==> src/rtl/sys_pkg.sv <==
// Shared types and constants for the systolic array feeder.
package sys_pkg;

    localparam int K_LEN_W = 16;

    typedef enum logic [2:0] {
        IDLE,
        CLEAR,
        RUN,
        FLUSH,
        DONE
    } feeder_state_t;

    // Advancing cycles needed to push the deepest lane's last element out.
    function automatic int flush_len(input int n);
        return 2 * n - 1;
    endfunction

endpackage

==> src/rtl/systolic_feeder_if.sv <==
// Memory-reader stream in, skewed array edges out.
interface systolic_feeder_if #(
    parameter int Data_Width = 8,
    parameter int N          = 4
);
    logic                    in_valid;
    logic                    in_ready;
    logic [N*Data_Width-1:0] in_left;
    logic [N*Data_Width-1:0] in_top;
    logic [N*Data_Width-1:0] arr_left;
    logic [N*Data_Width-1:0] arr_top;
    logic                    arr_waitrequest;
    logic                    arr_clear;

    modport master (
        output in_valid, in_left, in_top,
        input  in_ready, arr_left, arr_top, arr_waitrequest, arr_clear
    );

    modport slave (
        input  in_valid, in_left, in_top,
        output in_ready, arr_left, arr_top, arr_waitrequest, arr_clear
    );
endinterface

==> src/rtl/skew_delay_line.sv <==
// Enable-gated shift register; one lane of the diagonal skew.
module skew_delay_line #(
    parameter int Data_Width = 8,
    parameter int DEPTH      = 1
) (
    input  logic                  clk,
    input  logic                  rst,
    input  logic                  en,
    input  logic [Data_Width-1:0] d,
    output logic [Data_Width-1:0] q
);
    logic signed [Data_Width-1:0] sr_p [DEPTH];

    always_ff @(posedge clk or posedge rst) begin
        if (rst) begin
            for (int k = 0; k < DEPTH; k++) sr_p[k] <= '0;
        end else if (en) begin
            sr_p[0] <= d;
            for (int k = 1; k < DEPTH; k++) sr_p[k] <= sr_p[k-1];
        end
    end

    assign q = sr_p[DEPTH-1];
endmodule

==> src/rtl/systolic_feeder.sv <==
// Skewing feeder for an N x N systolic MAC array: tile FSM, stall/clear
// generation and one delay line per edge lane (lane i delayed i steps).
module systolic_feeder
    import sys_pkg::*;
#(
    parameter int Data_Width = 8,
    parameter int N          = 4
) (
    input  logic               clk,
    input  logic               rst,
    input  logic               start,
    input  logic [K_LEN_W-1:0] k_len,
    output logic               busy,
    output logic               done,
    systolic_feeder_if.slave   bus
);
    localparam int FLUSH_LEN = flush_len(N);
    localparam int FCNT_W    = $clog2(FLUSH_LEN + 1);

    feeder_state_t      state;
    logic [K_LEN_W-1:0] k_len_q;
    logic [K_LEN_W-1:0] acc_cnt;
    logic [FCNT_W-1:0]  flush_cnt;
    logic               waitreq_q;
    logic               clear_q;
    logic               run_ready;
    logic               accept;
    logic               advance;

    // Ready depends only on state and count so the reader never sees a loop.
    assign run_ready = (state == RUN) && (acc_cnt < k_len_q);
    assign accept    = bus.in_valid & run_ready;
    assign advance   = accept | (state == FLUSH);

    assign bus.in_ready        = run_ready;
    assign bus.arr_waitrequest = waitreq_q;
    assign bus.arr_clear       = clear_q;
    assign busy                = (state != IDLE);

    always_ff @(posedge clk or posedge rst) begin
        if (rst) begin
            state     <= IDLE;
            k_len_q   <= '0;
            acc_cnt   <= '0;
            flush_cnt <= '0;
            waitreq_q <= 1'b1;
            clear_q   <= 1'b0;
            done      <= 1'b0;
        end else begin
            // Stall flag moves on the same edge as the data it qualifies.
            waitreq_q <= ~advance;
            clear_q   <= 1'b0;
            done      <= 1'b0;
            case (state)
                IDLE: begin
                    if (start) begin
                        k_len_q <= k_len;
                        acc_cnt <= '0;
                        clear_q <= 1'b1;
                        state   <= CLEAR;
                    end
                end
                CLEAR: begin
                    if (k_len_q == '0) begin
                        done  <= 1'b1;
                        state <= DONE;
                    end else begin
                        state <= RUN;
                    end
                end
                RUN: begin
                    if (accept) begin
                        acc_cnt <= acc_cnt + K_LEN_W'(1);
                        if ((acc_cnt + K_LEN_W'(1)) == k_len_q) begin
                            flush_cnt <= '0;
                            state     <= FLUSH;
                        end
                    end
                end
                FLUSH: begin
                    if (flush_cnt == FCNT_W'(FLUSH_LEN - 1)) begin
                        done  <= 1'b1;
                        state <= DONE;
                    end else begin
                        flush_cnt <= flush_cnt + FCNT_W'(1);
                    end
                end
                DONE:    state <= IDLE;
                default: state <= IDLE;
            endcase
        end
    end

    // Stage 0 of every lane: live data in RUN, zeros while flushing.
    for (genvar i = 0; i < N; i++) begin : g_lane
        logic [Data_Width-1:0] left_p0;
        logic [Data_Width-1:0] top_p0;
        logic [Data_Width-1:0] left_q;
        logic [Data_Width-1:0] top_q;

        assign left_p0 = (state == RUN) ? bus.in_left[i*Data_Width +: Data_Width] : '0;
        assign top_p0  = (state == RUN) ? bus.in_top[i*Data_Width +: Data_Width]  : '0;

        skew_delay_line #(.Data_Width(Data_Width), .DEPTH(i + 1)) u_left (
            .clk (clk),
            .rst (rst),
            .en  (advance),
            .d   (left_p0),
            .q   (left_q)
        );

        skew_delay_line #(.Data_Width(Data_Width), .DEPTH(i + 1)) u_top (
            .clk (clk),
            .rst (rst),
            .en  (advance),
            .d   (top_p0),
            .q   (top_q)
        );

        assign bus.arr_left[i*Data_Width +: Data_Width] = left_q;
        assign bus.arr_top[i*Data_Width +: Data_Width]  = top_q;
    end
endmodule

==> src/flat_wrapper.sv <==
// flat-port wrapper written by rule: the top's interface ports become plain ports
module systolic_feeder_flat import sys_pkg::*;
#(
    parameter int Data_Width = 8,
    parameter int N          = 4
)
  (clk, rst, start, k_len, busy, done, bus_in_valid, bus_in_left, bus_in_top, bus_in_ready, bus_arr_left, bus_arr_top, bus_arr_waitrequest, bus_arr_clear);
  systolic_feeder_if #(.Data_Width(Data_Width), .N(N)) bus_i ();
  input  logic clk;
  input  logic rst;
  input  logic start;
  input  logic [K_LEN_W-1:0] k_len;
  output logic busy;
  output logic done;
  input wire logic [$bits(bus_i.in_valid)-1:0] bus_in_valid;
  input wire logic [$bits(bus_i.in_left)-1:0] bus_in_left;
  input wire logic [$bits(bus_i.in_top)-1:0] bus_in_top;
  output wire logic [$bits(bus_i.in_ready)-1:0] bus_in_ready;
  output wire logic [$bits(bus_i.arr_left)-1:0] bus_arr_left;
  output wire logic [$bits(bus_i.arr_top)-1:0] bus_arr_top;
  output wire logic [$bits(bus_i.arr_waitrequest)-1:0] bus_arr_waitrequest;
  output wire logic [$bits(bus_i.arr_clear)-1:0] bus_arr_clear;
  assign bus_i.in_valid = bus_in_valid;
  assign bus_i.in_left = bus_in_left;
  assign bus_i.in_top = bus_in_top;
  assign bus_in_ready = bus_i.in_ready;
  assign bus_arr_left = bus_i.arr_left;
  assign bus_arr_top = bus_i.arr_top;
  assign bus_arr_waitrequest = bus_i.arr_waitrequest;
  assign bus_arr_clear = bus_i.arr_clear;
  systolic_feeder #(.Data_Width(Data_Width), .N(N)) u_core (.clk(clk), .rst(rst), .start(start), .k_len(k_len), .busy(busy), .done(done), .bus(bus_i));
endmodule
==> config.mk <==
export PLATFORM = asap7
export DESIGN_NAME = systolic_feeder_flat
export DESIGN_NICKNAME = d
export VERILOG_FILES = /design/src/rtl/sys_pkg.sv /design/src/rtl/systolic_feeder_if.sv /design/src/rtl/skew_delay_line.sv /design/src/rtl/systolic_feeder.sv /design/src/flat_wrapper.sv
export SDC_FILE = /design/constraint.sdc
export NUM_CORES = 1
export LEC_CHECK = 0
export BUFFER_PORTS_ARGS = -buffer_cell BUFx2_ASAP7_75t_R
export CAP_MARGIN = 40
export CORE_MARGIN = 1.5
export CORE_UTILIZATION = 50
export CORNER = TC
export DETAILED_ROUTE_END_ITERATION = 10
export GPL_ROUTABILITY_DRIVEN = 0
export GPL_TIMING_DRIVEN = 1
export PLACE_DENSITY_LB_ADDON = 0.2
export SYNTH_ARGS = -nofsm -noshare
export SYNTH_HDL_FRONTEND = slang
export SYNTH_SLANG_ARGS = --single-unit
==> constraint.sdc <==
# times in ps, capacitances in fF
create_clock -name clk -period 1085 [get_ports clk]
set_input_delay 108.5 -clock clk [delete_from_list [all_inputs] [get_ports clk]]
set_output_delay 108.5 -clock clk [all_outputs]
set_load 1 [all_outputs]
* After elaboration in Yosys (flattened, before gate mapping)
Cells that the tools add are included.
** Word-level totals
- Register bits after elaboration :: 201
- Latch bits :: 0
- Bits in writable memories :: 0
- Bits in read-only memories :: 0
- Input bits :: 84
- Memories kept :: 0
** Operators by class
- $add $sub $neg :: 2
- Multiply operators :: 0
- Div/mod/pow operators :: 0
- Magnitude comparators :: 1
- Equal/unequal tests :: 10
- Shifts and indexed selects :: 0
- Muxes and demuxes :: 26
- Bitwise gates (word level) :: 3
- Reductions and logical operators :: 10
** Operators with widths (count)
- 8-bit 2-to-1 mux :: 8
- 16-bit 2-to-1 mux :: 2
- 16-bit one-hot mux with 2 select lines :: 1
- 3-bit 2-to-1 mux :: 8
- 16-bit by 1-bit adder with 16-bit output, second input constant :: 1
- 16-bit equality test :: 1
- 16-bit zero test :: 1
- 16-bit less-than comparator :: 1
- 3-bit one-hot mux with 4 select lines :: 1
- 2-bit != test, second input constant :: 4
- 4-bit AND reduction :: 2
- 3-bit by 2-bit equality test with 1-bit output, second input constant :: 2
- 3-bit one-hot mux with 2 select lines :: 1
- 1-bit 2-to-1 mux :: 4
- 2-bit nonzero test :: 2
- 3-bit by 1-bit adder with 3-bit output, second input constant :: 1
- 3-bit by 1-bit equality test with 1-bit output, second input constant :: 1
- 3-bit equality test, second input constant :: 1
- 3-bit zero test :: 1
- 3-bit AND reduction :: 1
- 3-bit nonzero test :: 1
- 2-bit by 1-bit != test with 1-bit output, second input constant :: 1
- 1-bit one-hot mux with 2 select lines :: 1
- 2-bit AND reduction :: 1
- other kinds (4) :: 4

* Logic depth before layout (Yosys ltp)
Gate-level depths: netlist of run 1.
- Depth in word-level cells :: 5
- Gate-level depth with buffers :: 11

* Cells and area by module
A second synthesis of run 1 with hierarchy kept.
** Second synthesis, totals
- Cell total of the unflattened synthesis :: 1039
- Area total of the unflattened synthesis :: 151.894 um^2
** By module, submodules not included
- systolic_feeder :: times used 1, cells each 375, area each 47.181 um^2, seq. area each 15.542 um^2
- skew_delay_line (u_core.g_lane[3].u_left ...) :: times used 2, cells each 122, area each 20.135 um^2, seq. area each 12.131 um^2
- skew_delay_line (u_core.g_lane[2].u_left ...) :: times used 2, cells each 96, area each 15.892 um^2, seq. area each 9.098 um^2
- skew_delay_line (u_core.g_lane[1].u_left ...) :: times used 2, cells each 70, area each 10.643 um^2, seq. area each 6.065 um^2
- skew_delay_line (u_core.g_lane[0].u_left ...) :: times used 2, cells each 44, area each 5.686 um^2, seq. area each 3.033 um^2

* Least setup slack after synthesis of run 1
Ideal clock, no wire load.
- Kind :: register to output
- From :: register u_core.acc_cnt[7]
- To :: output port bus_in_ready
- Arrival time :: 280.9 ps
- Data required time :: 976.5 ps
- Slack :: 695.6 ps
- Stages on the path, launching flop included :: 8
- Path buffers :: 2
- Path through :: DFFASRHQNx1 -> XNOR2x2 -> AND2x2 -> AO32x1 -> AOI211x1 -> OA21x2 -> BUFx2 -> BUFx2
** Between the ends
- Word-level cells in the longest chain between the ends :: 2
** Ends and longest elaborated chain
- start: declaration :: RTL line systolic_feeder.sv:22 : logic [K_LEN_W-1:0] acc_cnt;
- start signal: assignment :: RTL line systolic_feeder.sv:73 : acc_cnt <= acc_cnt + K_LEN_W'(1);
- 16-bit less-than comparator :: RTL line systolic_feeder.sv:31 : assign run_ready = (state == RUN) && (acc_cnt < k_len_q);
- 1-bit logical AND :: RTL line systolic_feeder.sv:31
- end: declaration :: RTL line flat_wrapper.sv:18 : output wire logic [$bits(bus_i.in_ready)-1:0] bus_in_ready;
No other way between the ends.

* Final worst setup path of run 1
- From :: register u_core.acc_cnt[11]
- To :: register u_core.g_lane[1].u_left.sr_p[15] in the netlist's numbering
** Between the ends
- Word-level cells in the longest chain between the ends :: 4
** Ends and longest elaborated chain
- 16-bit less-than comparator :: RTL line systolic_feeder.sv:31
- 1-bit logical AND :: RTL line systolic_feeder.sv:31
- 1-bit AND :: RTL line systolic_feeder.sv:32 : assign accept = bus.in_valid & run_ready;
- 1-bit bitwise OR :: RTL line systolic_feeder.sv:33 : assign advance = accept | (state == FLUSH);
- end: declaration :: RTL line skew_delay_line.sv:12 : logic signed [Data_Width-1:0] sr_p [DEPTH];
No other way between the ends.
A chain may end at the register's enable or synchronous reset.

==> results of run 1 <==
==> final cells by class <==
cell class	count	area, um2
inverters	151	6.66
flip-flops and latches	201	76.2
repair buffers	163	13.5
clock buffers	42	6.53
tie cells	201	8.79
fillers	1553	116
well taps	124	3.62
multi-input cells	478	53.9
clock inverters	1	0.0729
==> worst max-delay path, stage by stage, from the launching register on <==
cell	delay [ps]
DFFASRHQNx1_ASAP7_75t_R	95
XNOR2x1_ASAP7_75t_R	36
AND2x2_ASAP7_75t_R	25
AO32x1_ASAP7_75t_R	45
AOI211x1_ASAP7_75t_R	24
OA211x2_ASAP7_75t_R	104
OAI21x1_ASAP7_75t_R	28
BUFx10_ASAP7_75t_R	39
BUFx24_ASAP7_75t_R	72
AO32x1_ASAP7_75t_R	70
==> flip-flops by register name, summed over array words and instances (netlist names) <==
signal	count
u_core.g_lane.u_left.sr_p	48
u_core.g_lane.u_top.sr_p	48
u_core.g_lane.u_left.q	32
u_core.g_lane.u_top.q	32
u_core.acc_cnt	16
u_core.k_len_q	16
u_core.flush_cnt	3
u_core.state	3
u_core.bus.arr_clear	1
u_core.bus.arr_waitrequest	1
u_core.done	1
==> path summary, 6_finish.rpt <==
path / startpoint / endpoint / slack (ps) / cells past startpoint
min reg2reg: u_core.g_lane[2].u_left.sr_p[8]$_DFFE_PP0P_ / u_core.g_lane[2].u_left.sr_p[8]$_DFFE_PP0P_ / 57 / 1
max in group asynchronous: rst / u_core.bus.arr_waitrequest$_DFF_PP1_ / 805 / 5
max reg2reg: u_core.acc_cnt[11]$_DFFE_PP0P_ / u_core.g_lane[1].u_left.sr_p[15]$_DFFE_PP0P_ / 396 / 9
min in group clk: bus_in_left[12] / u_core.g_lane[1].u_left.sr_p[12]$_DFFE_PP0P_ / 33 / 2
min: rst / u_core.g_lane[0].u_left.q[3]$_DFFE_PP0P_ / 31 / 2
max: u_core.acc_cnt[11]$_DFFE_PP0P_ / u_core.g_lane[1].u_left.sr_p[15]$_DFFE_PP0P_ / 396 / 9
==> cell families after synthesis <==
family                 after synthesis  synth area share (%)
AO/OA/AOI/OAI                      346                  27.4
XOR/XNOR                            22                  2.42
buffers and inverters              278                  11.1
flip-flops                         201                  52.1
other                                1                0.0299
AND/OR/NAND/NOR                    110                  6.96
==> where the power goes <==
group          switching (uW)  internal, uW  leakage [uW]
Sequential               72.4           351        0.0353
Clock                    76.1           113       0.00882
Combinational             236           212        0.0675
==> stage by stage <==
step                hold WS, ps  total power (uW)  std cells
floorplan                  55.0               828       1158
global placement           56.3               863       1314
detailed placement         56.9               874       1317
CTS                        29.2              1060       1360
global route               25.1              1100       1361
finish                     31.5              1060       1361
==> synthesized netlist by cell type (14+ instances only) <==
| cell | count | share of area (%) |
|---|---|---|
| DFFASRHQNx1_ASAP7_75t_R | 201 | 52 |
| INVx1_ASAP7_75t_R | 151 | 4.5 |
| BUFx2_ASAP7_75t_R | 110 | 5.5 |
| AOI21x1_ASAP7_75t_R | 100 | 8.0 |
| OA211x2_ASAP7_75t_R | 100 | 8.0 |
| AO32x1_ASAP7_75t_R | 68 | 5.4 |
| OA21x2_ASAP7_75t_R | 27 | 1.9 |
| AO21x1_ASAP7_75t_R | 23 | 1.4 |
| NAND2x1_ASAP7_75t_R | 22 | 1.3 |
| XNOR2x2_ASAP7_75t_R | 17 | 1.9 |
| NOR2x1_ASAP7_75t_R | 16 | 0.96 |
| AND2x2_ASAP7_75t_R | 14 | 0.84 |
| AND3x1_ASAP7_75t_R | 14 | 0.84 |
==> routing by layer <==
| metal | global-route usage (%) | wire [um] | share of wire, % |
|---|---|---|---|
| M7 | 0 | 0 | 0 |
| M6 | 0 | 0 | 0 |
| M5 | 2.53 | 125 | 4.3 |
| M4 | 2.21 | 265 | 9.0 |
| M3 | 17.0 | 1470 | 50 |
| M2 | 20.6 | 1080 | 37 |
==> metrics list, run 1 <==
* Pin count of the biggest net entering global routing: 162
* Type of the tightest min-delay check: in -> async
* Buffer count from post-CTS setup fixing: 0
- GRT Total Usage: 8.61%
- DP Worst Slack: 537 ps
* Setup repair after global routing missed its margin: no
- Run status: finished clean
* Static leakage: 0.112 uW
* Number of remaining DRC errors: 0
- Placed cell areas: 162 um2
- STA puts the critical path data required time at 1171 ps.
- Once the clock tree was built, the resizer swapped 0 gates to a different size.
- At the pin with the least slew margin, the transition time is 227 ps.
- After synthesis the netlist holds a flip-flop and latch count of 201.
* Gr ovfl total: 0
- Total number of yosys warnings: 1
* Final worst clock skew: 8.31 ps
- Inserted Diodes: 0
* Core area: 286 um2
* Critical Setup Path Class: reg -> reg
- TritonCTS built the clock tree.
- Mean cell area of the mapped netlist: 0.153 um2
- CTS saw 201 sinks.
- In the routed layout, each cell is associated on average with a via count of 7.25.
- The number of clock buffers added by TritonCTS is 25.
* Share of post-route cells with drive strength above 1: 31.7%
- Drt initial violations: 374
- Most used cells in the layout excluding fill and tap cells: DFFASRHQNx1_ASAP7_75t_R (201), TIEHIx1_ASAP7_75t_R (201), BUFx2_ASAP7_75t_R (159)
- Post-synth top flop: DFFASRHQNx1_ASAP7_75t_R
- Number of different library cells in the post-synthesis netlist: 36
* Number of max-capacitance violations reported: 0
- Slew margin rel.: 29.1%
- Across all setup checks in the final design, the least slack found is 396 ps.
- Number of global-route vias before repair: 8936
- The floorplan step set the die height to 20.1 um.
- Standard-cell rows: 62
- The die covers 404 um2.
* Half-perimeter wire length of the detailed placement result: 1.93 mm
- Worst endpoint data arrival time: 775 ps
* Die Wd: 20.1 um
* Clock transition at the register clock pins on the worst setup and hold paths after CTS: 15 ps
- Summing all non-filler instances in the final layout gives an area of 169 um2.
* Setup TNS Final: 0 ps
- Maximum clock path buffer count: 3
* Fraction of synthesis flops using an asynchronous set or reset pin: 100%
* Startpoint class of the critical path: flop
- Worst-path maximum fanout: 83
* # port buffers: 152
- Period minus WS final: 689 ps
- Final core utilization: 59.2%
- Hold Buf Count CTS: 0
* Sequential share of the synthesized area: 52.1%
* PD cells: 6270 nW/um2
- Setup violations remaining at the end of the flow were counted as 0.
- Before antenna repair, the detailed router went through 6 iterations.
* Later-pin clock latency in the skew report: 98 ps
* Final clock period utilization by the worst path: 63.5%
- Vias after detailed routing: 9874
- Initial core utilization: 51.2%
- Global-route wire length before repair: 4.70 mm
- Routed len/inst: 2.16 um
- STA classifies the critical path endpoint as a flop.
* Max Transition Viols Final: 0
* Final WL: 2.94 mm
- In this run the remaining antenna-violating nets after routing total 0.
* Boundary pin count: 153
* Final count of hold timing violations: 0
- Synthesized instance count: 958
- Maximum level of the CTS H-tree: 1
* Fmax achieved: 1.45 GHz
- Net count reported at finish: 1305
* Worst IR Drop VDD: 0.00171 V
- The mapped netlist covers 146 um2.
- Area growth from synthesis to layout: 15.6%
- CTS Root Buffer Type: BUFx4_ASAP7_75t_R
Power figures use the tool's default switching activity.
==> run 2: changes to the inputs <==
- clock period: 1085 -> 715 ps (I/O delays scaled with it)
==> run 2 against run 1 <==
Compared with the run above:
- first-iteration DRC count fell by 14%
- power increased by 49%
- combinational power increased by 52%
- wire length grew 3.4%
- worst setup slack worse by 210 ps
- critical path type is now reg -> out
- critical endpoint is now bus_in_ready
- largest power group unchanged
==> metrics list, run 2 (synthesis gave the netlist of run 1 again) <==
* Sinks on the clock net: 201
* Setup TNS Final: 0 ps
* Fmax achieved: 1.91 GHz
- Largest registers: u_core.g_lane.u_left.sr_p: 48 flops, u_core.g_lane.u_top.sr_p: 48 flops
- Buffers placed on the I/O ports in this run total 152.
* Switching power of the nets: 587 uW
* Required time of the critical path: 644 ps
- Clock transition at the register clock pins on the worst setup and hold paths after CTS: 15 ps
* Vias after detailed routing: 10300
- Clock buffers created by TritonCTS: 25
- In this run the worst path has a maximum fanout of 35.
- Relative to the synthesized area, the layout overhead comes to 17.8%.
* Share of post-route cells with drive strength above 1: 35.2%
- Later-pin clock latency in the skew report: 98 ps
* Part of the total power dissipated in sequential elements: 40.6%
- Half-perimeter wire length of the detailed placement result: 1.93 mm
- Pin count of the biggest net entering global routing: 117
* Area of the die: 404 um2
- In this run the clock root is driven by a BUFx4_ASAP7_75t_R.
- In this run the number of H-tree levels came out at 1.
- The repair_antennas step left the layout with diodes totalling 0.
- Standard-cell rows: 62
- In this run the static leakage power is 0.113 uW.
- Of the available clock period, the critical path in the final layout requires 73.4%.
* Worst endpoint data arrival time: 453 ps
* Gr ovfl total: 0
- Count of antenna-violating nets left after detailed routing: 0
- Initial core utilization: 51.2%
* Final count of hold timing violations: 0
- The die is 20.1 um tall.
- In this run the tightest slew margin relative to its limit is 18.8%.
* Type of the tightest min-delay check: in -> async
- Period minus WS final: 525 ps
- STA classifies the critical path endpoint as a primary output.
- Routed len/inst: 2.13 um
* Max Transition Viols Final: 0
* Most used cells in the layout excluding fill and tap cells: BUFx2_ASAP7_75t_R (234), DFFASRHQNx1_ASAP7_75t_R (201), TIEHIx1_ASAP7_75t_R (201)
- Combinational logic burns 43.1% of the power.
- Core area: 286 um2
* GRT Total Usage: 8.86%
- Boundary pin count: 153
- The via count of the first global-routing pass came to 9449.
- Final total power: 1580 uW
* Run status: finished clean
* PD cells: 9180 nW/um2
- For this block, the routed nets add up to 3.04 mm of wire.
- The critical path in this run is classified as reg -> out.
- Setup violations remaining at the end of the flow were counted as 0.
- Drt initial violations: 320
* Logic depth of the worst register-to-register path: 8
- Net count reported at finish: 1375
- Number of remaining DRC errors: 0
- Global-route wire length before repair: 4.88 mm
* Final worst clock skew: 8.07 ps
- R2r setup slk: 223 ps
- Commonest non-fill, non-tap cell in the layout: BUFx2_ASAP7_75t_R
- In this run the deepest clock path goes through 3 buffers.
- Cts repair resizes: 0
- The worst-case IR drop observed on VDD is 0.00325 V.
- Final hold analysis gives a worst-case slack of 8.69 ps.
- The tool flagged a number of max-cap violations equal to 0.
* Setup repair after global routing missed its margin: no
- DR vias/cell: 7.20
* Startpoint class of the critical path: flop
- Design internal power: 997 uW
- Before antenna repair, the detailed router went through 4 iterations.
- Share of power burned in the clock network: 16.4%
- TritonCTS built the clock tree.
* Slew at the pin closest to its max-slew limit: 260 ps
* Switching power as a share of total power: 37.1%
* Die Wd: 20.1 um
[run 2: changes by cell type in the layout (fill, tap and decap cells not counted), sizes merged]
cell / delta
BUF: +67
[run 2: routing by layer]
| metal | global-route usage (%) | wire [um] |
|---|---|---|
| M5 | 2.40 | 122 |
| M2 | 21.3 | 1110 |
| M3 | 17.8 | 1510 |
| M4 | 1.94 | 296 |
| M7 | 0 | 0 |
| M6 | 0 | 0 |
[run 2: layout make-up]
cell class	count	area, um2
timing repair buffer	233	17.6
clock inverter	1	0.0729
tap	124	3.62
multi-input combinational	478	53.9
inverter	151	6.68
sequential	201	76.2
tie	201	8.79
fill	1481	113
clock buffer	39	5.61
[run 2: worst paths after layout]
check                                                             startpoint                                           end
worst max-delay path                          u_core.acc_cnt[11]$_DFFE_PP0P_                                  bus_in_ready
worst min-delay path                                                     rst       u_core.g_lane[0].u_top.q[2]$_DFFE_PP0P_
worst max register to register                 u_core.acc_cnt[1]$_DFFE_PP0P_       u_core.g_lane[1].u_top.q[7]$_DFFE_PP0P_
worst min register to register  u_core.g_lane[2].u_left.sr_p[13]$_DFFE_PP0P_  u_core.g_lane[2].u_left.sr_p[13]$_DFFE_PP0P_
max in group asynchronous                                                rst   u_core.g_lane[1].u_top.sr_p[10]$_DFFE_PP0P_
min in group clk                                                   k_len[11]                u_core.k_len_q[11]$_DFFE_PP0P_
[run 2: stage by stage]
stage | std cells | util (%) | area [um2] | setup WS (ps)
after floorplan | 1158 | - | 155 | 260
after global placement | 1315 | 56.4 | 161 | 259
after detailed placement | 1316 | 56.5 | 162 | 255
after CTS | 1426 | 60.3 | 172 | 190
after global routing | 1428 | 60.4 | 172 | 171
final | 1428 | 60.4 | 172 | 190
[run 2: critical path, cell delays in order (launching register included)]
cell and delay, ps:
DFFASRHQNx1_ASAP7_75t_R 94, XNOR2x1_ASAP7_75t_R 36, AND2x2_ASAP7_75t_R 25, AO32x1_ASAP7_75t_R 45, AOI211x1_ASAP7_75t_R 26, OA21x2_ASAP7_75t_R 72, BUFx2_ASAP7_75t_R 41
[run 2: repair_timing]
action,in CTS,in global routing
setup buffers,0,0
endpoints found under the setup margin,0,0
hold buffers,70,2
hold endpoints to repair,70,8
[run 2: power by group through the flow]
stage / sequential, uW / combinational, uW / clock, uW
after floorplan: 629 / 626 / 0
after global placement: 648 / 665 / 0
after detailed placement: 650 / 678 / 0
after CTS: 643 / 686 / 262
after global routing: 652 / 722 / 274
final: 642 / 683 / 259
==> run 3: changes to the inputs <==
- clock period: 715 -> 550 ps (I/O delays scaled with it)
==> run 3 against run 2 <==
Compared with the run above:
- non-clock buffer count is 83 higher
- critical endpoint unchanged
- clock skew is 0.59 ps lower
- die area did not move
- largest power group unchanged
- power increased by 31%
==> metrics list, run 3 (synthesis gave the netlist of run 1 again) <==
- The flow ran to the end, and the final reports show no timing, DRC or antenna violations.
* Share of post-route cells with drive strength above 1: 39.3%
* Area growth from synthesis to layout: 22.2%
- Total area of sequential cells: 76.2 um2
* Vias after detailed routing: 10700
- For this run, design rule violations remaining after detail routing come to 0.
- The repair_antennas step left the layout with diodes totalling 0.
- Commonest non-fill, non-tap cell in the layout: BUFx2_ASAP7_75t_R
- WL M3: 1.54 mm
* Period minus WS final: 492 ps
* Sinks on the clock net: 201
* Number of global-route vias before repair: 9870
- After detailed routing, the wire length on M2 is 1.15 mm.
- PD cells: 11600 nW/um2
- DR WL M4: 251 um
* Clock buffers created by TritonCTS: 25
- The worst setup path is of the reg -> out kind.
- Clock tree from TritonCTS: built
* Area of the die: 404 um2
- Final clock period utilization by the worst path: 89.5%
- Counting the fill cells in the layout gives 1457.
- Clock latency on the worst-skew pair, taken at its later pin, is 96 ps.
- Adding up every negative setup slack in the final design gives 0 ps.
- Along the worst path, the maximum fanout reaches 34.
- Global routing used 9.01% of the available tracks.
* Half-perimeter wire length of the detailed placement result: 1.93 mm
- For this run, the post-layout net count is 1458.
* Area of combinational cells with multiple inputs: 53.9 um2
- Static leakage: 0.119 uW
* Gr ovfl total: 0
- # port buffers: 152
* Initial core utilization: 51.2%
* Worst IR Drop VDD: 0.00499 V
- Slew at the pin closest to its max-slew limit: 223 ps
* Boundary pin count: 153
- Maximum single-stage delay on the critical path: 93 ps
- List of cells traversed by the critical path: XNOR2x1 -> AND2x2 -> AO32x1 -> AOI211x1 -> OA21x2 -> BUFx2
* Maximum level of the CTS H-tree: 1
- The tree is rooted in a BUFx4_ASAP7_75t_R.
- Final worst clock skew: 7.48 ps
* CP endpoint kind: primary output
- DRT Pass-1 Iters: 4
- Dividing the detail-routed wire length by the instance count gives 2.02 um.
- Buffers added to address setup during post-CTS repair amount to 0.
- Final count of hold timing violations: 0
- The count of nets left with antenna violations once routing finished came out at 0.
- Setup repair after global routing left no endpoint under its margin.
- Final cell count without fillers: 1515
* Global-route wire length before repair: 4.98 mm
- DP Cell Count: 1318
- The core region is 286 um2.
* DR vias/cell: 7.03
- Type of the tightest min-delay check: in -> reg
- Final WL: 3.06 mm
* Drt initial violations: 396
- Row generation in the floorplan step produced 62 rows.
* Highest-delay cell along the critical path: DFFASRHQNx1_ASAP7_75t_R
* Required time of the critical path: 495 ps
- The die is 20.1 um tall.
- From left edge to right edge, the die measures 20.1 um.
- In the layout the commonest cells are BUFx2_ASAP7_75t_R (315), DFFASRHQNx1_ASAP7_75t_R (201), TIEHIx1_ASAP7_75t_R (201).
- No sink is reached through more buffers than the 3 on the longest clock path.
- Clock transition at the register clock pins on the worst setup and hold paths after CTS: 15 ps
- Worst endpoint data arrival time: 437 ps
- Largest registers: u_core.g_lane.u_left.sr_p: 48 flops, u_core.g_lane.u_top.sr_p: 48 flops
- Pin count of the biggest net entering global routing: 117
- Gates resized during post-CTS repair numbered 0.
* Fmax achieved: 2.03 GHz
* Max Transition Viols Final: 0
- STA classifies the critical path startpoint as a flop.
- Max-cap violations in this run came to 0.
- Measured against its own limit, the worst slew margin works out to 30.2%.
- Number of setup violations in the final report: 0
==> run 3: per-stage QoR <==
step	setup slack (ps)	util [%]	hold WS [ps]	power (uW)	cell area, um2
after floorplan	112	-	55.0	1630	155
after global placement	113	56.6	56.2	1710	162
after detailed placement	106	56.6	57.0	1720	162
after CTS	55.6	62.6	0.519	2090	179
after global routing	34.8	62.6	5.91	2160	179
final	57.8	62.6	13.2	2080	179
==> run 3: cell type report <==
type                    count  area share (%)
repair buffers            316            13.2
well taps                 124            2.02
multi-input cells         478            30.1
tie cells                 201            4.91
flip-flops and latches    201            42.6
clock buffers              41            3.33
inverters                 151            3.73
clock inverters             3           0.122
==> run 3: where the power goes <==
part | switching (uW) | leakage [uW] | internal, uW
Clock | 150 | 0.00802 | 202
Sequential | 139 | 0.0353 | 692
Combinational | 477 | 0.0760 | 418
==> run 3: what timing repair did <==
item	4_1_cts	5_1_grt
setup endpoints to repair	0	0
hold buffers	152	1
endpoints found under the hold margin	85	1
==> run 3: critical path, delay by kind of cell, from the launching register on <==
family	cells	cell delay, ps
xor gates and xnor gates	1	35
AOI/OAI and AO/OA	3	141
buffers and inverters	1	40
and+or+nand+nor	1	25
DFF	1	93
==> run 3: worst paths after layout <==
kind | cells after the start | slack (ps) | end | startpoint
min in group asynchronous | 3 | 15 | u_core.g_lane[0].u_top.q[2]$_DFFE_PP0P_ | rst
hold reg to reg | 1 | 56 | u_core.g_lane[2].u_top.sr_p[11]$_DFFE_PP0P_ | u_core.g_lane[2].u_top.sr_p[11]$_DFFE_PP0P_
setup / recovery | 6 | 58 | bus_in_ready | u_core.acc_cnt[11]$_DFFE_PP0P_
setup reg to reg | 8 | 97 | u_core.g_lane[2].u_top.sr_p[19]$_DFFE_PP0P_ | u_core.acc_cnt[6]$_DFFE_PP0P_
max in group asynchronous | 4 | 388 | u_core.acc_cnt[1]$_DFFE_PP0P_ | rst
hold / removal | 4 | 13 | u_core.k_len_q[0]$_DFFE_PP0P_ | k_len[0]
==> run 3: layer usage <==
metal	vias up	share of wire (%)	GRT usage (%)
M7	-	0	0
M5	0	3.9	2.24
M6	0	0	0
M2	5991	37	21.4
M1	3915	-	-
M3	630	50	18.6
M4	122	8.2	1.69
